--- src/rtl/can_crc_engine_pkg.sv ---
// Shared types, default generator polynomials and width helpers for the CAN CRC engine.
package can_pkg;

  localparam int CRC_MAX_W = 21;

  localparam logic [14:0] POLY15_DEF = 15'h4599;
  localparam logic [16:0] POLY17_DEF = 17'h1685B;
  localparam logic [20:0] POLY21_DEF = 21'h102899;

  typedef enum logic [1:0] {
    CRC15 = 2'd0,
    CRC17 = 2'd1,
    CRC21 = 2'd2
  } crc_mode_e;

  typedef enum logic [1:0] {
    ST_IDLE  = 2'd0,
    ST_ACCUM = 2'd1,
    ST_CRCF  = 2'd2,
    ST_DONE  = 2'd3
  } crc_state_e;

  // The reserved selector code falls back to classic CRC-15.
  function automatic crc_mode_e sel_to_mode(input logic [1:0] sel);
    case (sel)
      2'd1:    return CRC17;
      2'd2:    return CRC21;
      default: return CRC15;
    endcase
  endfunction

  function automatic logic [4:0] mode_width(input crc_mode_e mode);
    case (mode)
      CRC17:   return 5'd17;
      CRC21:   return 5'd21;
      default: return 5'd15;
    endcase
  endfunction

endpackage

--- src/rtl/can_crc_engine_if.sv ---
// Bit-stream side of the CRC engine: framer/destuffer drives master, engine is slave.
interface can_crc_engine_if;
  import can_pkg::*;

  // Handshake: there is no back-pressure. A bit is consumed on every clock edge where
  // bit_valid is high, unless abort or start is also high in that cycle (abort > start > bit).
  logic                 start;
  logic [1:0]           crc_sel;
  logic                 abort;
  logic                 bit_valid;
  logic                 din;
  logic                 crc_field;
  logic [CRC_MAX_W-1:0] crc_out;
  logic                 tx_bit;
  logic                 busy;
  logic                 done;
  logic                 crc_ok;
  logic                 fmt_err;
  crc_state_e           dbg_state;

  modport master (
    output start, crc_sel, abort, bit_valid, din, crc_field,
    input  crc_out, tx_bit, busy, done, crc_ok, fmt_err, dbg_state
  );

  modport slave (
    input  start, crc_sel, abort, bit_valid, din, crc_field,
    output crc_out, tx_bit, busy, done, crc_ok, fmt_err, dbg_state
  );

endinterface

--- src/rtl/can_crc_engine_step.sv ---
// Combinational one-bit CRC LFSR step for a W-bit register with implicit x^W term.
module can_crc_step #(
  parameter int           W    = 15,
  parameter logic [W-1:0] POLY = '0
) (
  input  logic [W-1:0] crc,
  input  logic         din,
  output logic [W-1:0] crc_next
);

  logic feedback;

  assign feedback = din ^ crc[W-1];
  assign crc_next = {crc[W-2:0], 1'b0} ^ (feedback ? POLY : '0);

endmodule

--- src/rtl/can_crc_engine.sv ---
// Multi-mode CAN CRC engine: accumulates frame bits, then serialises (TX) or checks (RX)
// the CRC field for CRC-15, CRC-17 or CRC-21 selected at frame start.
module can_crc_engine
  import can_pkg::*;
#(
  parameter logic [14:0] POLY15  = POLY15_DEF,
  parameter logic [16:0] POLY17  = POLY17_DEF,
  parameter logic [20:0] POLY21  = POLY21_DEF,
  parameter bit          FD_INIT = 1'b1
) (
  input logic               clk,
  input logic               rst_n,
  can_crc_engine_if.slave   bus
);

  crc_state_e           state_q, state_d;
  crc_mode_e            mode_q, mode_d;
  logic [CRC_MAX_W-1:0] crc_q, crc_d;
  logic [CRC_MAX_W-1:0] frozen_q, frozen_d;
  logic [4:0]           idx_q, idx_d;
  logic                 done_q, done_d;
  logic                 crc_ok_q, crc_ok_d;
  logic                 fmt_err_q, fmt_err_d;

  logic [14:0]          nxt15;
  logic [16:0]          nxt17;
  logic [20:0]          nxt21;
  logic [CRC_MAX_W-1:0] crc_upd;
  logic [4:0]           width;
  logic [4:0]           msb_idx;
  logic [4:0]           idx_inc;
  crc_mode_e            sel_mode;

  function automatic logic [CRC_MAX_W-1:0] preset(input crc_mode_e mode);
    if (FD_INIT && mode == CRC17) return 21'h010000;
    if (FD_INIT && mode == CRC21) return 21'h100000;
    return '0;
  endfunction

  can_crc_step #(.W(15), .POLY(POLY15)) u_step15 (
    .crc(crc_q[14:0]), .din(bus.din), .crc_next(nxt15)
  );
  can_crc_step #(.W(17), .POLY(POLY17)) u_step17 (
    .crc(crc_q[16:0]), .din(bus.din), .crc_next(nxt17)
  );
  can_crc_step #(.W(21), .POLY(POLY21)) u_step21 (
    .crc(crc_q[20:0]), .din(bus.din), .crc_next(nxt21)
  );

  always_comb begin
    crc_upd = '0;
    unique case (mode_q)
      CRC17:   crc_upd = {4'b0, nxt17};
      CRC21:   crc_upd = nxt21;
      default: crc_upd = {6'b0, nxt15};
    endcase
  end

  assign sel_mode = sel_to_mode(bus.crc_sel);
  assign width    = mode_width(mode_q);
  assign msb_idx  = width - 5'd1;
  assign idx_inc  = idx_q + 5'd1;

  always_ff @(posedge clk or negedge rst_n) begin
    if (!rst_n) begin
      state_q   <= ST_IDLE;
      mode_q    <= CRC15;
      crc_q     <= '0;
      frozen_q  <= '0;
      idx_q     <= '0;
      done_q    <= 1'b0;
      crc_ok_q  <= 1'b0;
      fmt_err_q <= 1'b0;
    end else begin
      state_q   <= state_d;
      mode_q    <= mode_d;
      crc_q     <= crc_d;
      frozen_q  <= frozen_d;
      idx_q     <= idx_d;
      done_q    <= done_d;
      crc_ok_q  <= crc_ok_d;
      fmt_err_q <= fmt_err_d;
    end
  end

  always_comb begin
    state_d   = state_q;
    mode_d    = mode_q;
    crc_d     = crc_q;
    frozen_d  = frozen_q;
    idx_d     = idx_q;
    done_d    = 1'b0;
    crc_ok_d  = crc_ok_q;
    fmt_err_d = fmt_err_q;

    if (bus.abort) begin
      state_d   = ST_IDLE;
      crc_d     = '0;
      idx_d     = '0;
      crc_ok_d  = 1'b0;
      fmt_err_d = 1'b0;
    end else if (bus.start) begin
      state_d   = ST_ACCUM;
      mode_d    = sel_mode;
      crc_d     = preset(sel_mode);
      idx_d     = '0;
      crc_ok_d  = 1'b0;
      fmt_err_d = 1'b0;
    end else if (bus.bit_valid) begin
      unique case (state_q)
        ST_ACCUM: begin
          crc_d = crc_upd;
          if (bus.crc_field) begin
            // Freeze the transmit copy before the first CRC bit alters the remainder.
            frozen_d = crc_q;
            idx_d    = 5'd1;
            state_d  = ST_CRCF;
          end
        end
        ST_CRCF: begin
          if (bus.crc_field) begin
            crc_d = crc_upd;
            idx_d = idx_inc;
            if (idx_inc == width) begin
              state_d  = ST_DONE;
              done_d   = 1'b1;
              crc_ok_d = (crc_upd == '0);
            end
          end else begin
            state_d   = ST_DONE;
            done_d    = 1'b1;
            crc_ok_d  = 1'b0;
            fmt_err_d = 1'b1;
          end
        end
        default: ;
      endcase
    end
  end

  always_comb begin
    bus.tx_bit = 1'b0;
    unique case (state_q)
      ST_ACCUM: bus.tx_bit = crc_q[msb_idx];
      ST_CRCF:  bus.tx_bit = frozen_q[msb_idx - idx_q];
      default:  bus.tx_bit = 1'b0;
    endcase
  end

  assign bus.crc_out   = crc_q;
  assign bus.busy      = (state_q == ST_ACCUM) || (state_q == ST_CRCF);
  assign bus.done      = done_q;
  assign bus.crc_ok    = crc_ok_q;
  assign bus.fmt_err   = fmt_err_q;
  assign bus.dbg_state = state_q;

endmodule

--- src/flat_wrapper.sv ---
// flat-port wrapper written by rule: the top's interface ports become plain ports
module can_crc_engine_flat import can_pkg::*;
#(
  parameter logic [14:0] POLY15  = POLY15_DEF,
  parameter logic [16:0] POLY17  = POLY17_DEF,
  parameter logic [20:0] POLY21  = POLY21_DEF,
  parameter bit          FD_INIT = 1'b1
)
  (clk, rst_n, bus_start, bus_crc_sel, bus_abort, bus_bit_valid, bus_din, bus_crc_field, bus_crc_out, bus_tx_bit, bus_busy, bus_done, bus_crc_ok, bus_fmt_err, bus_dbg_state);
  can_crc_engine_if bus_i ();
  input logic clk;
  input logic rst_n;
  input wire logic [$bits(bus_i.start)-1:0] bus_start;
  input wire logic [$bits(bus_i.crc_sel)-1:0] bus_crc_sel;
  input wire logic [$bits(bus_i.abort)-1:0] bus_abort;
  input wire logic [$bits(bus_i.bit_valid)-1:0] bus_bit_valid;
  input wire logic [$bits(bus_i.din)-1:0] bus_din;
  input wire logic [$bits(bus_i.crc_field)-1:0] bus_crc_field;
  output wire logic [$bits(bus_i.crc_out)-1:0] bus_crc_out;
  output wire logic [$bits(bus_i.tx_bit)-1:0] bus_tx_bit;
  output wire logic [$bits(bus_i.busy)-1:0] bus_busy;
  output wire logic [$bits(bus_i.done)-1:0] bus_done;
  output wire logic [$bits(bus_i.crc_ok)-1:0] bus_crc_ok;
  output wire logic [$bits(bus_i.fmt_err)-1:0] bus_fmt_err;
  output wire logic [$bits(bus_i.dbg_state)-1:0] bus_dbg_state;
  assign bus_i.start = bus_start;
  assign bus_i.crc_sel = bus_crc_sel;
  assign bus_i.abort = bus_abort;
  assign bus_i.bit_valid = bus_bit_valid;
  assign bus_i.din = bus_din;
  assign bus_i.crc_field = bus_crc_field;
  assign bus_crc_out = bus_i.crc_out;
  assign bus_tx_bit = bus_i.tx_bit;
  assign bus_busy = bus_i.busy;
  assign bus_done = bus_i.done;
  assign bus_crc_ok = bus_i.crc_ok;
  assign bus_fmt_err = bus_i.fmt_err;
  assign bus_dbg_state = bus_i.dbg_state;
  can_crc_engine #(.POLY15(POLY15), .POLY17(POLY17), .POLY21(POLY21), .FD_INIT(FD_INIT)) u_core (.clk(clk), .rst_n(rst_n), .bus(bus_i));
endmodule
--- config.mk ---
export PLATFORM = asap7
export DESIGN_NAME = can_crc_engine_flat
export DESIGN_NICKNAME = d
export VERILOG_FILES = /design/src/rtl/can_crc_engine_pkg.sv /design/src/rtl/can_crc_engine_if.sv /design/src/rtl/can_crc_engine_step.sv /design/src/rtl/can_crc_engine.sv /design/src/flat_wrapper.sv
export SDC_FILE = /design/constraint.sdc
export NUM_CORES = 1
export LEC_CHECK = 0
export ABC_AREA = 0
export BUFFER_PORTS_ARGS = -buffer_cell BUFx2_ASAP7_75t_R
export CAP_MARGIN = 20
export CORE_UTILIZATION = 47
export CORNER = TC
export CTS_CLUSTER_DIAMETER = 20
export DETAILED_ROUTE_END_ITERATION = 7
export HOLD_SLACK_MARGIN = 5.0
export PLACE_DENSITY_LB_ADDON = 0.08
export RECOVER_POWER = 25
export REMOVE_ABC_BUFFERS = 1
export SLEW_MARGIN = 20
export SYNTH_ARGS = -nofsm -noshare
export SYNTH_HDL_FRONTEND = slang
export SYNTH_HIERARCHICAL = 1
export SYNTH_MINIMUM_KEEP_SIZE = 0
export SYNTH_SLANG_ARGS = --single-unit
--- constraint.sdc ---
# times in ps, capacitances in fF
create_clock -name clk -period 370 [get_ports clk]
set_input_delay 18.5 -clock clk [delete_from_list [all_inputs] [get_ports clk]]
set_output_delay 18.5 -clock clk [all_outputs]
set_load 2 [all_outputs]
--- asap7_excerpts/config.mk ---
# Some lines of asap7/config.mk
# The design's config.mk overrides what is set with ?=.
export DONT_USE_CELLS          = *x1p*_ASAP7* *xp*_ASAP7*
export DONT_USE_CELLS          += SDF* ICG*
export MIN_ROUTING_LAYER       ?= M2
export MIN_CLK_ROUTING_LAYER   ?= M4
export MAX_ROUTING_LAYER       ?= M7
--- asap7_excerpts/tech.lef ---
# Some lines of asap7/lef/asap7_tech_1x_201209.lef
LAYER M1
  TYPE ROUTING ;
  DIRECTION VERTICAL ;
  PITCH 0.036 ;
  WIDTH 0.018 ;
END M1
LAYER M2
  TYPE ROUTING ;
  DIRECTION HORIZONTAL ;
  WIDTH 0.018 ;
  PITCH 0.045 0.036 ;
END M2
LAYER M3
  TYPE ROUTING ;
  DIRECTION VERTICAL ;
  PITCH 0.036 ;
  WIDTH 0.018 ;
END M3
LAYER M4
  TYPE ROUTING ;
  DIRECTION HORIZONTAL ;
  PITCH 0.048 ;
  WIDTH 0.024 ;
END M4
LAYER M5
  TYPE ROUTING ;
  DIRECTION VERTICAL ;
  PITCH 0.048 ;
  WIDTH 0.024 ;
END M5
LAYER M6
  TYPE ROUTING ;
  DIRECTION HORIZONTAL ;
  PITCH 0.064 ;
  WIDTH 0.032 ;
END M6
LAYER M7
  TYPE ROUTING ;
  DIRECTION VERTICAL ;
  PITCH 0.064 ;
  WIDTH 0.032 ;
  TYPE ROUTING ;
  DIRECTION VERTICAL ;
END M7
# Some lines of asap7/lef/asap7sc7p5t_28_R_1x_220121a.lef
SITE asap7sc7p5t
  CLASS CORE ;
  SIZE 0.054 BY 0.270 ;
END asap7sc7p5t
--- asap7_excerpts/setRC.tcl ---
# Some lines of asap7/setRC.tcl
# Resistance in kohm and capacitance in fF, per um of wire. Final timing uses extracted values instead.
set_layer_rc -layer M2 -resistance 4.62311E-02 -capacitance 1.84542E-01
set_layer_rc -layer M3 -resistance 3.63251E-02 -capacitance 1.53955E-01
set_layer_rc -layer M4 -resistance 2.03083E-02 -capacitance 1.89434E-01
set_layer_rc -layer M5 -resistance 1.93005E-02 -capacitance 1.71593E-01
set_layer_rc -layer M6 -resistance 1.18619E-02 -capacitance 1.76146E-01
set_layer_rc -layer M7 -resistance 1.25311E-02 -capacitance 1.47030E-01
set_wire_rc -signal -resistance 3.23151E-02 -capacitance 1.73323E-01
set_wire_rc -clock -resistance 5.13971E-02 -capacitance 1.44549E-01
--- asap7_excerpts/cells.lib ---
/* Excerpt of the cell library that the flow read, with its values unchanged. Cells: for some kinds
   of gate, the type with the most total area after synthesis of the first run. Some cells of the
   worst setup path after synthesis of the first run are included. Delay tables are given for some
   arcs of that path, cut to the rows and columns near its slews and loads. Where several tables fit
   an arc's edges, the slowest sets its delay; tables that set no delay on this path are left out.
   All files have the units and conditions of the first. Everything else is left out. */
/* asap7/lib/NLDM/asap7sc7p5t_AO_RVT_TT_nldm_211120.lib.gz */
library (asap7sc7p5t_AO_RVT_TT_nldm_211120) {
  delay_model : table_lookup;
  capacitive_load_unit (1,ff);
  leakage_power_unit : "1pW";
  time_unit : "1ps";
  voltage_unit : "1V";
  input_threshold_pct_fall : 50;
  input_threshold_pct_rise : 50;
  nom_temperature : 25;
  nom_voltage : 0.7;
  output_threshold_pct_fall : 50;
  output_threshold_pct_rise : 50;
  slew_lower_threshold_pct_fall : 10;
  slew_lower_threshold_pct_rise : 10;
  slew_upper_threshold_pct_fall : 90;
  slew_upper_threshold_pct_rise : 90;
  operating_conditions (PVT_0P7V_25C) {
    process : 1;
    temperature : 25;
    voltage : 0.7;
  }
  lu_table_template (delay_template_7x7_x1) {
    variable_1 : input_net_transition;
    variable_2 : total_output_net_capacitance;
  }
  cell (AO21x1_ASAP7_75t_R) {
    area : 0.08748;
    leakage_power () {
      value : 121.333;
    }
    pin (Y) {
      direction : output;
      function : "(A1 * A2) + (B)";
      timing () {
        related_pin : "A2";
        timing_sense : positive_unate;
        timing_type : combinational;
        cell_fall (delay_template_7x7_x1) {
          index_1 ("10, 20, 40");
          index_2 ("0.72, 1.44");
          values ( \
            "20.3209, 23.341", \
            "23.3386, 26.3504", \
            "28.2761, 31.4172" \
          );
        }
      }
    }
    pin (A1) {
      direction : input;
      capacitance : 0.556025;
    }
    pin (A2) {
      direction : input;
      capacitance : 0.57002;
    }
    pin (B) {
      direction : input;
      capacitance : 0.570737;
    }
  }
}
/* asap7/lib/NLDM/asap7sc7p5t_INVBUF_RVT_TT_nldm_220122.lib.gz */
library (asap7sc7p5t_INVBUF_RVT_TT_nldm_211120) {
  lu_table_template (delay_template_7x7_x1) {
    variable_1 : input_net_transition;
    variable_2 : total_output_net_capacitance;
  }
  cell (BUFx12f_ASAP7_75t_R) {
    area : 0.26244;
    pin (Y) {
      direction : output;
      function : "A";
      timing () {
        related_pin : "A";
        timing_sense : positive_unate;
        timing_type : combinational;
        cell_fall (delay_template_7x7_x1) {
          index_1 ("20, 40, 80");
          index_2 ("5.76, 11.52");
          values ( \
            "21.6225, 23.9807", \
            "27.5888, 30.0249", \
            "35.7581, 38.3931" \
          );
        }
      }
    }
    pin (A) {
      direction : input;
      capacitance : 2.34288;
    }
  }
}
/* asap7/lib/NLDM/asap7sc7p5t_OA_RVT_TT_nldm_211120.lib.gz */
library (asap7sc7p5t_OA_RVT_TT_nldm_211120) {
  lu_table_template (delay_template_7x7_x1) {
    variable_1 : input_net_transition;
    variable_2 : total_output_net_capacitance;
  }
  cell (OA211x2_ASAP7_75t_R) {
    area : 0.11664;
    pin (Y) {
      direction : output;
      function : "(A1 * B * C) + (A2 * B * C)";
      timing () {
        related_pin : "C";
        timing_sense : positive_unate;
        timing_type : combinational;
        when : "(A1 * A2 * B)";
        cell_fall (delay_template_7x7_x1) {
          index_1 ("40, 80");
          index_2 ("1.44, 2.88, 5.76");
          values ( \
            "49.774, 53.8421, 60.2916", \
            "64.0913, 68.2256, 74.6866" \
          );
        }
      }
    }
    pin (A1) {
      direction : input;
      capacitance : 0.488092;
    }
    pin (A2) {
      direction : input;
      capacitance : 0.516908;
    }
    pin (B) {
      direction : input;
      capacitance : 0.393812;
    }
    pin (C) {
      direction : input;
      capacitance : 0.404454;
    }
  }
}
/* asap7/lib/NLDM/asap7sc7p5t_SEQ_RVT_TT_nldm_220123.lib */
library (asap7sc7p5t_SEQ_RVT_TT_nldm_220123) {
  lu_table_template (delay_template_7x7) {
    variable_1 : input_net_transition;
    variable_2 : total_output_net_capacitance;
  }
  cell (DFFASRHQNx1_ASAP7_75t_R) {
    area : 0.37908;
    leakage_power () {
      value : 288.555;
    }
    pin (QN) {
      direction : output;
      function : "IQN";
      timing () {
        related_pin : "CLK";
        timing_sense : non_unate;
        timing_type : rising_edge;
        cell_fall (delay_template_7x7) {
          index_1 ("5, 10");
          index_2 ("0.72, 1.44, 2.88");
          values ( \
            "52.3163, 58.133, 67.2161", \
            "54.0278, 59.8579, 68.9454" \
          );
        }
      }
    }
    pin (CLK) {
      direction : input;
      capacitance : 0.462899;
    }
    pin (D) {
      direction : input;
      capacitance : 0.561679;
    }
    pin (RESETN) {
      direction : input;
      capacitance : 0.73979;
    }
    pin (SETN) {
      direction : input;
      capacitance : 1.07945;
    }
    ff (IQN,IQNN) {
      clear : "!SETN";
      clocked_on : "CLK";
      next_state : "!D";
      preset : "!RESETN";
    }
  }
}
/* asap7/lib/NLDM/asap7sc7p5t_SIMPLE_RVT_TT_nldm_211120.lib.gz */
library (asap7sc7p5t_SIMPLE_RVT_TT_nldm_211120) {
  lu_table_template (delay_template_7x7_x1) {
    variable_1 : input_net_transition;
    variable_2 : total_output_net_capacitance;
  }
  cell (FAx1_ASAP7_75t_R) {
    area : 0.20412;
    pin (CON) {
      direction : output;
      function : "(!A * !B) + (!A * !CI) + (!B * !CI)";
    }
    pin (SN) {
      direction : output;
      function : "(A * B * !CI) + (A * !B * CI) + (!A * B * CI) + (!A * !B * !CI)";
      timing () {
        related_pin : "CI";
        timing_sense : non_unate;
        timing_type : combinational;
        cell_rise (delay_template_7x7_x1) {
          index_1 ("20, 40");
          index_2 ("2.88, 5.76, 11.52");
          values ( \
            "77.2825, 128.524, 230.091", \
            "83.7153, 134.337, 236.245" \
          );
        }
      }
    }
    pin (A) {
      direction : input;
      capacitance : 1.82696;
    }
    pin (B) {
      direction : input;
      capacitance : 1.99671;
    }
    pin (CI) {
      direction : input;
      capacitance : 1.49446;
    }
  }
  cell (OR3x1_ASAP7_75t_R) {
    area : 0.08748;
    pin (Y) {
      direction : output;
      function : "(A) + (B) + (C)";
      timing () {
        related_pin : "B";
        timing_sense : positive_unate;
        timing_type : combinational;
        cell_fall (delay_template_7x7_x1) {
          index_1 ("10, 20");
          index_2 ("0.72, 1.44, 2.88");
          values ( \
            "28.5706, 32.1562, 38.094", \
            "30.9661, 34.5532, 40.4876" \
          );
        }
      }
    }
    pin (A) {
      direction : input;
      capacitance : 0.591509;
    }
    pin (B) {
      direction : input;
      capacitance : 0.553062;
    }
    pin (C) {
      direction : input;
      capacitance : 0.553348;
    }
  }
  cell (XNOR2x1_ASAP7_75t_R) {
    area : 0.17496;
    pin (Y) {
      direction : output;
      function : "(A * B) + (!A * !B)";
      timing () {
        related_pin : "B";
        timing_sense : positive_unate;
        timing_type : combinational;
        when : "A";
        cell_fall (delay_template_7x7_x1) {
          index_1 ("5, 10, 20");
          index_2 ("0.72, 1.44, 2.88");
          values ( \
            "17.3507, 19.8004, 24.2503", \
            "19.1761, 21.5968, 26.0556", \
            "22.696, 25.1206, 29.5674" \
          );
        }
      }
    }
    pin (A) {
      direction : input;
      capacitance : 1.51956;
    }
    pin (B) {
      direction : input;
      capacitance : 1.51635;
    }
  }
  cell (XNOR2x2_ASAP7_75t_R) {
    area : 0.16038;
    leakage_power () {
      value : 236.537;
    }
    pin (Y) {
      direction : output;
      function : "(A * B) + (!A * !B)";
    }
    pin (A) {
      direction : input;
      capacitance : 0.972655;
    }
    pin (B) {
      direction : input;
      capacitance : 0.940348;
    }
  }
}
---- Cells and area after synthesis of the first run, for the excerpt's cell types ----
cells by type
  cell type                      count  area (um^2)
  DFFASRHQNx1                    54     20.470
  AO21x1                         56     4.899
  XNOR2x2                        28     4.491
  OA211x2                        27     3.149
  OR3x1                          19     1.662
  BUFx12f                        2      0.525
  XNOR2x1                        2      0.350
  FAx1                           1      0.204
  types not in the excerpt (26)  304    25.296
  all cells                      493    61.046

---- Slew, load and delay along the worst setup path after synthesis of the first run ----
Ideal clock, no wire load.
start of the path
  path kind ............................... register to output
  clock arrival at the launching flip-flop .. 0.0 ps
arcs
  cell type    arc        edges         slew at the input (ps)  output load (fF)  cell delay (ps)  output arrival (ps)
  DFFASRHQNx1  CLK -> QN  rise -> fall  0.0                     2.34              62.1             62.1
  BUFx12f      A -> Y     fall -> fall  34.3                    9.80              27.6             89.7
  XNOR2x1      B -> Y     fall -> fall  11.9                    2.55              25.7             115.4
  FAx1         CI -> SN   fall -> rise  26.2                    3.61              92.2             207.6
  INVx1        A -> Y     rise -> fall  108.6                   2.72              36.0             243.6
  OA211x2      C -> Y     fall -> fall  41.3                    0.55              47.7             291.3
  OR3x1        B -> Y     fall -> fall  12.6                    0.39              27.5             318.8
  OA211x2      B -> Y     fall -> fall  9.7                     0.57              34.3             353.1
  AO21x1       A2 -> Y    fall -> fall  12.6                    0.58              20.5             373.7
  OA21x2       A2 -> Y    fall -> fall  9.1                     2.00              26.2             399.9
at the end point
  arrival ................................. 399.9 ps
  data required time ...................... 351.5 ps
  setup slack ............................. -48.4 ps

==> flow_summary.json, run 1 <==
{
  "finalNetCount": 610,
  "pre_cts_slack_ps": -33.80,
  "synth.distinct_cells": 34,
  "fin_crit_sh_pct": 123.8,
  "drtIter0Drc": 55,
  "cp-start-kind": "flip-flop",
  "crit_chain": "XNOR2x1, FAx1, INVx1, BUFx3, AND5x1, OR4x1, XNOR2x1, OA211x2, AO21x1, OA21x2, BUFx6f",
  "use_m2_pct": 22.63,
  "crit_family": "compound AO/OA/AOI/OAI gates",
  "cts_buffer_depth": 2,
  "cp_data_arrival_time_ps": 440,
  "nFillCells": 738,
  "max_stage_delay_ps": 74,
  "ant_nets": 0,
  "route.detailed.drc": 0,
  "core-area_um2": 125.5,
  "timing.max_cap.violations": 0,
  "drive_gt1_share_pct": 37.60,
  "skew_ps": 4.101,
  "syn-instance-count": 493,
  "cts.htree.levels": 2,
  "yosysSeqAreaShare_pct": 33.53,
  "ys_ff_latch": 54,
  "hold_end": "u_core/mode_q[0]",
  "yosysWarnings": 36,
  "first_global_vias": 4139,
  "vias": 4704,
  "grt_start_max_net_pins": 61,
  "path_depth": 11,
  "min_path_cells": 4,
  "drv_slew": 0,
  "max_slew.worst_pin.slew_ps": 152.4,
  "grt_use_m4_pct": 2.118,
  "syn_area_um2": 61.05,
  "cpMostUsedCell": "XNOR2x1",
  "yosysTopAreaCell": "DFFASRHQNx1",
  "syn_to_final_growth_pct": 15.64,
  "violations": "negative setup slack",
  "synthTopCellsByArea": "DFFASRHQNx1, AO21x1, XNOR2x2",
  "viasPerCell": 6.887,
  "initial_core_util_pct": 48.63,
  "totalWireLength_um": 1349,
  "reg2reg_slack_ps": -11,
  "dr.pass1.iters": 4,
  "fin_tns_setup_ps": -98.84,
  "overflow": 0,
  "final_hold_viol_count": 0,
  "grtUsagem3_pct": 18.69,
  "cts-buffers-inserted": 5,
  "clock_latency_ps": 62,
  "grt_pass1_wl_um": 2105,
  "synth_area_per_cell_um2": 0.1238,
  "top_usage_layer": "M2",
  "rsz0062_at_grt": "true",
  "setup_viol": 2,
  "crit_type": "flip-flop to primary output",
  "cp-end-kind": "primary output",
  "port_buffers": 36,
  "irDropWorstVdd_mv": 2.186,
  "path_clk_slew_ps": 32,
  "hpwl_um": 967.9,
  "fin_crit_ps": 458.1,
  "leakage_nw": 54.38,
  "worstPathMaxFanout": 3,
  "die-area_um2": 179.5,
  "wire_per_inst_um": 1.975,
  "die_h_um": 13.40,
  "diodes": 0,
  "r2r_start": "u_core/bus.crc_out[16]",
  "root_buffer": "BUFx4",
  "outcome": "complete, but fails checks",
  "tritoncts_num_sinks": 54,
  "cts_tree": "done",
  "dieWidth_um": 13.40,
  "critPathSlowestCell": "DFFASRHQNx1",
  "gp_congestion": 0.5384,
  "ios": 37,
  "netlist.area_leader.share_pct": 33.53,
  "wl_m4_um": 111,
  "r2r_cells": 10,
  "required_ps": 352,
  "wl_m3_um": 676,
  "power.density_nw_per_um2": 7849,
  "final_cell_mix": "INVx1, AO21x1, BUFx2",
  "fin_ws_ps": -88.05,
  "min_from": "bus_start",
  "path_buf_inv": 3,
  "wl_m2_um": 538,
  "power_mw": 0.5541,
  "fmax_ghz": 2.183,
  "max-slew-margin-rel_pct": 52.36,
  "final_common_cell": "INVx1",
  "track_usage_pct": 9.273,
  "hp-class": "input pin to flip-flop",
  "reg2reg_to": "u_core/bus.crc_ok",
  "row_count": 41
}
registers in the layout, summed over array words and instances (netlist names):
signal / count
u_core/mode_q: 2
u_core/bus.crc_ok: 1
u_core/bus.dbg_state: 2
u_core/bus.crc_out: 21
u_core/frozen_q: 21
u_core/bus.fmt_err: 1
u_core/bus.done: 1
u_core/idx_q: 5
how the worst max path moves through the flow:
| stage | start | to |
|---|---|---|
| final | u_core/mode_q[0] | bus_tx_bit |
| after global routing | u_core/mode_q[1] | bus_tx_bit |
| after CTS | u_core/mode_q[1] | bus_tx_bit |
| after detailed placement | u_core/mode_q[1] | bus_tx_bit |
| after global placement | u_core/mode_q[1] | bus_tx_bit |
| after floorplan | u_core/mode_q[1] | bus_tx_bit |
what timing repair did:
action,in CTS,in global routing
pin swaps,19,12
setup buffers,5,3
endpoints found under the setup margin,2,3
gates resized for setup,2,3
endpoints found under the hold margin,5,54
hold buffers,14,4
gates cloned,0,0
final cells by class:
type | instances | area, um2 | share of cell area, %
inverters | 63 | 2.829 | 4.007
flip-flops and latches | 54 | 20.47 | 29.00
well taps | 82 | 2.391 | 3.387
tie cells | 54 | 2.362 | 3.346
repair buffers | 110 | 9.142 | 12.95
clock buffers | 5 | 0.5103 | 0.7228
multi-input cells | 312 | 32.64 | 46.24
clock inverters | 3 | 0.2479 | 0.3511
synth_stat cells (all sizes together):
library cell and n:
DFFASRHQN 54, AO32 2, AOI21 3, NAND2 45, AO21 57, AO222 1
TIEHI 1, OR4 10, AND2 13, AND3 4, OA21 25, OAI21 24
OAI22 1, FA 1, AND5 4, AOI211 3, AO22 1, XNOR2 30
OR3 19, BUF 63, AND4 12, AO33 1, AOI22 1, OA211 27
INV 63, NOR2 20, OR2 8
kinds of logic after synthesis:
group,count (synthesis),share of synthesized area (%)
compound gates,146,25.15
simple gates,135,20.06
buf+inv,126,12.92
flops,54,33.53
xor+xnor,30,7.929
fa+ha+maj,1,0.3344
other cells,1,0.07165
worst reg2reg max path: cells and delay by family, from the launching register on:
| kind | cells | stage delay (ps) |
|---|---|---|
| xor gates and xnor gates | 2 | 83 |
| buffers and inverters | 1 | 16 |
| DFF | 1 | 71 |
| AOI/OAI and AO/OA | 3 | 73 |
| and+or+nand+nor | 4 | 126 |
layer usage:
metal  share of wire, %  vias up
M1                    -     1773
M2                   40     2632
M3                   50      274
M4                  8.2       25
M5                  1.7        0
M6                    0        0
M7                    0        -
through the flow:
stage	cells	instance area [um2]	hold WS (ps)	utilization (%)
5_1_grt	683	70.60	10.61	56.24
6_report	683	70.60	11.30	56.24
3_5_place_dp	648	67.59	50.09	53.84
2_1_floorplan	483	58.29	-2.663	-
4_1_cts	674	69.79	7.737	55.60
3_3_place_gp	648	67.59	50.33	53.84
where the power goes:
group          leakage [nW]  switching, mW  internal (mW)
registers              8.83         0.0204          0.164
logic                  44.7          0.129          0.151
clock network         0.878         0.0608         0.0286
total                  54.4          0.211          0.343
Note: power is estimated with default switching activity, not from simulation.
==> run 2: changes to the inputs <==
--- a/config.mk
+++ b/config.mk
@@ -5,7 +5,7 @@
 export SDC_FILE = /design/constraint.sdc
 export NUM_CORES = 1
 export LEC_CHECK = 0
-export ABC_AREA = 0
+export ABC_AREA = 1
 export BUFFER_PORTS_ARGS = -buffer_cell BUFx2_ASAP7_75t_R
 export CAP_MARGIN = 20
 export CORE_UTILIZATION = 47
==> run 2 against run 1 <==
The run still ends with negative setup slack unresolved; die area decreased by 1.3%; final area fell by 5.0%; flip-flop and latch count stayed put; synthesized area shrank 1.5%; combinational power decreased by 5%; critical path type unchanged; largest power group unchanged.
==> flow_summary.json, run 2 <==
{
  "outcome": "complete, but fails checks",
  "violations": "negative setup slack",
  "synth_area_per_cell_um2": 0.1310,
  "synthTopCellsByArea": "DFFASRHQNx1, XOR2x2, OAI21x1",
  "setup_viol": 1,
  "cts_setup_buffers": 0,
  "worstPathMaxFanout": 3,
  "register_area_um2": 20.47,
  "clkPwrFrac_pct": 16.1,
  "share_comb_of_total_power_pct": 47.9,
  "fin_crit_sh_pct": 120.7,
  "hpwl_um": 871.7,
  "switching_power_mw": 0.2283,
  "route.detailed.drc": 0,
  "first_global_vias": 3718,
  "viasPerCell": 6.571,
  "root_buffer": "BUFx4",
  "cts_buffer_depth": 2,
  "min_path_cells": 3,
  "synth_ff_type": "DFFASRHQNx1",
  "die-area_um2": 177.2,
  "grt_pass1_wl_um": 1890,
  "skew_ps": 4.943,
  "max-slew-margin-rel_pct": 67.75,
  "rsz0062_at_grt": "true",
  "fin_crit_ps": 446.5,
  "multi_input_area_um2": 32.25,
  "final_util_pct": 53.96,
  "yosysWarnings": 36,
  "row_count": 41,
  "gp_congestion": 0.5304,
  "final_cell_mix": "DFFASRHQNx1, TIEHIx1, BUFx2",
  "fin_ws_ps": -76.47,
  "min_from": "bus_start",
  "cts_tree": "done",
  "ant_nets": 0,
  "cts.htree.levels": 2,
  "yosysTopAreaCell": "DFFASRHQNx1",
  "finalNetCount": 549,
  "tritoncts_num_sinks": 54,
  "fin_worst_hold_slack_ps": 11.64,
  "fin_tns_setup_ps": -76.47,
  "power.internal_mw": 0.3267,
  "cp_data_arrival_time_ps": 428,
  "synth.distinct_cells": 35,
  "p_seq_share_pct": 36.0,
  "syn_area_um2": 60.13,
  "dr.pass1.iters": 3,
  "cp-start-kind": "flip-flop",
  "core-area_um2": 124.3,
  "ys_ff_latch": 54,
  "dpl_cell_area_um2": 65.09,
  "synth_common_cells": "DFFASRHQNx1, INVx1, BUFx2",
  "irDropWorstVdd_mv": 5.669,
  "diodes": 0,
  "dieWidth_um": 13.31,
  "yosysSeqAreaShare_pct": 34.04,
  "dp_cells": 598,
  "hold_end": "u_core/bus.fmt_err",
  "r2r_start": "u_core/mode_q[0]",
  "design_area_um2": 67.10,
  "cp-end-kind": "primary output",
  "reg2reg_slack_ps": 15,
  "vias": 4087,
  "syn-instance-count": 459,
  "hp-class": "input pin to flip-flop",
  "drv_slew": 0,
  "fmax_ghz": 2.240,
  "pre_cts_slack_ps": -14.98,
  "nFillCells": 711,
  "yosysMostFrequentCell": "DFFASRHQNx1",
  "port_buffers": 36,
  "synth-async-reset-ratio_pct": 100.0,
  "switching_share_pct": 41.12,
  "track_usage_pct": 8.389,
  "timing.max_cap.violations": 0,
  "overflow": 0,
  "required_ps": 352,
  "netlist.area_leader.share_pct": 34.04,
  "power.density_nw_per_um2": 8272,
  "drtIter0Drc": 83,
  "cts-buffers-inserted": 5,
  "drive_gt1_share_pct": 31.30,
  "r2r_cells": 12,
  "grt_start_max_net_pins": 55,
  "crit_type": "flip-flop to primary output",
  "ios": 37,
  "syn_to_final_growth_pct": 11.59,
  "leakage_nw": 48.90,
  "power_mw": 0.5550,
  "wire_per_inst_um": 1.907,
  "final_hold_viol_count": 0,
  "final_cells": 622,
  "path_clk_slew_ps": 32,
  "max_slew.worst_pin.slew_ps": 103.2,
  "initial_core_util_pct": 48.36,
  "clock_latency_ps": 62,
  "die_h_um": 13.31,
  "totalWireLength_um": 1186,
  "reg2reg_to": "u_core/bus.dbg_state[1]"
}
-- run 2: worst max-delay path by stage --
| stage | from | endpoint | slack, ps | cells after the start |
|---|---|---|---|---|
| floorplan | u_core/mode_q[1] | bus_tx_bit | -223 | 11 |
| global placement | u_core/mode_q[0] | bus_tx_bit | -9 | 14 |
| detailed placement | u_core/mode_q[0] | bus_tx_bit | -15 | 14 |
| CTS | u_core/mode_q[0] | bus_tx_bit | -83 | 14 |
| global route | u_core/mode_q[0] | bus_tx_bit | -99 | 13 |
| finish | u_core/mode_q[0] | bus_tx_bit | -76 | 13 |
-- run 2: power groups by stage --
| stage | combinational, mW | clock [mW] | sequential (mW) |
|---|---|---|---|
| 5_1_grt | 0.280 | 0.0982 | 0.202 |
| 6_report | 0.266 | 0.0894 | 0.200 |
| 3_5_place_dp | 0.261 | 0 | 0.205 |
| 3_3_place_gp | 0.259 | 0 | 0.205 |
| 4_1_cts | 0.266 | 0.0928 | 0.200 |
| 2_1_floorplan | 0.213 | 0 | 0.204 |
-- run 2: final cells by class --
type                       count  share of cell area, %
sequential                    54                  30.51
tie                           54                  3.520
inverter                      59                  4.324
timing repair buffer          74                  8.887
clock inverter                 3                 0.3694
multi-input combinational    291                  48.07
tap                           82                  3.564
clock buffer                   5                 0.7605
-- run 2: cells by family (layout without fill, tap and decap cells) --
group                      count (synthesis)  after routing  share of synthesized area [%]
AOI/OAI and AO/OA                        131            131                          24.32
and+or+nand+nor                          128            128                          20.71
buffers and inverters                    113            141                          12.25
DFF                                       54             54                          34.04
xor gates and xnor gates                  31             31                          8.269
adders and majority gates                  1              1                         0.3395
other                                      1             54                        0.07274
-- run 2: timing repair --
| action | in CTS | in global routing |
|---|---|---|
| endpoints found under the setup margin | 1 | 2 |
| hold buffers | 10 | 4 |
| endpoints found under the hold margin | 10 | 15 |
| gates resized for setup | 4 | 0 |
| pin swaps | 4 | 2 |
-- run 2: critical path, cell delays in order (launching register included) --
cell,delay [ps]
DFFASRHQNx1,75
BUFx3,30
NOR2x2,13
NOR2x2,13
FAx1,51
AND2x2,33
AOI21x1,14
OAI21x1,16
XOR2x2,41
OAI21x1,14
AOI21x1,14
OAI21x1,16
NAND2x2,14
BUFx3,20
-- run 2: metal layers --
metal | routed length (um) | up-vias | GRT usage, % | share of wire [%]
M1 | - | 1566 | - | -
M2 | 510 | 2331 | 20.36 | 43
M3 | 580 | 161 | 16.59 | 49
M4 | 68 | 29 | 2.282 | 5.7
M5 | 26 | 0 | 1.855 | 2.2
M6 | 0 | 0 | 0 | 0
M7 | 0 | - | 0 | 0
==> run 3: changes to the inputs <==
--- a/config.mk
+++ b/config.mk
@@ -8,7 +8,9 @@
 export ABC_AREA = 1
 export BUFFER_PORTS_ARGS = -buffer_cell BUFx2_ASAP7_75t_R
 export CAP_MARGIN = 20
-export CORE_UTILIZATION = 47
+export CELL_PAD_IN_SITES_DETAIL_PLACEMENT = 1
+export CELL_PAD_IN_SITES_GLOBAL_PLACEMENT = 1
+export CORE_UTILIZATION = 44
 export CORNER = TC
 export CTS_CLUSTER_DIAMETER = 20
 export DETAILED_ROUTE_END_ITERATION = 7
==> run 3 against run 2 <==
The run still ends with negative setup slack unresolved; highest routed layer unchanged; clock skew decreased by 0.51 ps; sequential share of layout area fell by 0.21 points; flip-flop and latch count did not move; combinational power up 2%; core utilization fell by 2.6 points; worst setup slack worse by 6.7 ps; critical path depth unchanged; non-clock buffer count up 5; via count up 1.9%; sequential power is essentially flat.
==> flow_summary.json, run 3 (synthesis gave the netlist of run 2 again) <==
{
  "power.density_nw_per_um2": 8319,
  "diodes": 0,
  "first_global_vias": 4070,
  "leakage_nw": 49.55,
  "dieWidth_um": 13.69,
  "syn_to_final_growth_pct": 12.37,
  "route.detailed.drc": 0,
  "power_mw": 0.5621,
  "initial_core_util_pct": 45.67,
  "hpwl_um": 967.6,
  "max-slew-margin-rel_pct": 64.67,
  "fmax_ghz": 2.207,
  "min_from": "bus_abort",
  "finalNetCount": 554,
  "drv_slew": 0,
  "core-area_um2": 131.7,
  "ant_nets": 0,
  "port_buffers": 36,
  "violations": "negative setup slack",
  "rsz0062_at_grt": "true",
  "hold_end": "u_core/bus.dbg_state[0]",
  "cpMostUsedCell": "OAI21x1",
  "die_h_um": 13.69,
  "clock_latency_ps": 62,
  "totalWireLength_um": 1308,
  "cts_tree": "done",
  "skew_ps": 4.434,
  "min_path_cells": 6,
  "path_clk_slew_ps": 32,
  "reg2reg_to": "u_core/bus.dbg_state[1]",
  "ios": 37,
  "hp-class": "input pin to flip-flop",
  "cp-end-kind": "primary output",
  "grt_start_max_net_pins": 55,
  "reg2reg_slack_ps": 14,
  "max_slew.worst_pin.slew_ps": 113.1,
  "cts_buffer_depth": 2,
  "crit_chain": "BUFx3, NOR2x2, NOR2x2, FAx1, AND2x2, AOI21x1, OAI21x1, XOR2x2, OAI21x1, AOI21x1, OAI21x1, NAND2x2, BUFx6f",
  "viasPerCell": 6.622,
  "die-area_um2": 187.4,
  "cp-start-kind": "flip-flop",
  "crit_type": "flip-flop to primary output",
  "fin_crit_sh_pct": 122.5,
  "setup_viol": 1,
  "wire_per_inst_um": 2.079,
  "overflow": 0,
  "tritoncts_num_sinks": 54,
  "row_count": 42,
  "final_util_pct": 51.32,
  "nFillCells": 949,
  "required_ps": 352,
  "drive_gt1_share_pct": 31.93,
  "max_stage_delay_ps": 75,
  "gp_congestion": 0.5408,
  "vias": 4165,
  "outcome": "complete, but fails checks",
  "worstPathMaxFanout": 3,
  "timing.max_cap.violations": 0,
  "fin_crit_ps": 453.2,
  "r2r_cells": 12,
  "irDropWorstVdd_mv": 2.518,
  "dr.pass1.iters": 4,
  "cp_data_arrival_time_ps": 435,
  "root_buffer": "BUFx4",
  "track_usage_pct": 8.574,
  "drtIter0Drc": 89,
  "final_cell_mix": "DFFASRHQNx1, TIEHIx1, BUFx2",
  "fin_ws_ps": -83.19,
  "r2r_start": "u_core/mode_q[0]",
  "final_hold_viol_count": 0,
  "cts.htree.levels": 2,
  "grt_pass1_wl_um": 2092,
  "cts-buffers-inserted": 5,
  "critPathSlowestCell": "DFFASRHQNx1"
}
## run 3: changes by cell type in the layout (fill, tap and decap cells not counted), sizes merged
cell / previous run / this run
BUF: 79 / 84
## run 3: per-layer routing
metal  up-vias  wire length, um  GRT usage [%]
M7           -                0              0
M6           0                0              0
M5           0               21          1.518
M4          28               58          2.038
M3         142              660          17.56
M2        2419              567          20.48
M1        1576                -              -
## run 3: worst max-delay path, delay by kind of cell (launching register included)
family	cells	cell delay, ps
flip-flops	1	75
XOR/XNOR	1	41
AO/OA/AOI/OAI	5	75
buffers and inverters	2	46
AND/OR/NAND/NOR	4	77
adder cells (fa/ha/maj)	1	56
## run 3: stage by stage
| stage | setup TNS (ps) | instances | hold slack (ps) | area (um2) | worst slack, ps |
|---|---|---|---|---|---|
| global placement | -8.466 | 600 | 45.60 | 65.09 | -8.466 |
| finish | -83.19 | 629 | 15.86 | 67.56 | -83.19 |
| detailed placement | -18.49 | 600 | 46.12 | 65.09 | -18.49 |
| floorplan | -978.7 | 458 | -2.663 | 57.97 | -222.5 |
| CTS | -82.82 | 622 | 6.339 | 67.04 | -82.82 |
| global route | -101.5 | 629 | 14.49 | 67.56 | -100.1 |
## run 3: layout make-up
cell class	instances	area, um2	share of cell area, %
inverter	59	2.901	4.294
tie	54	2.362	3.496
multi-input combinational	291	32.25	47.73
clock inverter	3	0.2479	0.3669
sequential	54	20.47	30.30
timing repair buffer	79	6.371	9.430
clock buffer	5	0.5103	0.7553
tap	84	2.449	3.625
## run 3: timing repair
item / CTS / global route
setup endpoints to repair: 1 / 3
pin swaps: 5 / 5
setup buffers: 2 / 1
hold buffers: 12 / 4
hold endpoints to repair: 10 / 30
gates resized for setup: 5 / 0
## run 3: where the power goes
part	internal (mW)	switching (mW)	leakage (nW)
logic	0.127	0.144	39.9
registers	0.173	0.0270	8.73
clock network	0.0286	0.0629	0.878
total	0.328	0.234	49.6
## run 3: how the worst max path moves through the flow
stage | start | end | slack (ps)
2_1_floorplan | u_core/mode_q[1] | bus_tx_bit | -223
3_3_place_gp | u_core/mode_q[0] | bus_tx_bit | -8
3_5_place_dp | u_core/mode_q[0] | bus_tx_bit | -18
4_1_cts | u_core/mode_q[0] | bus_tx_bit | -83
5_1_grt | u_core/mode_q[0] | bus_tx_bit | -100
6_report | u_core/mode_q[0] | bus_tx_bit | -83
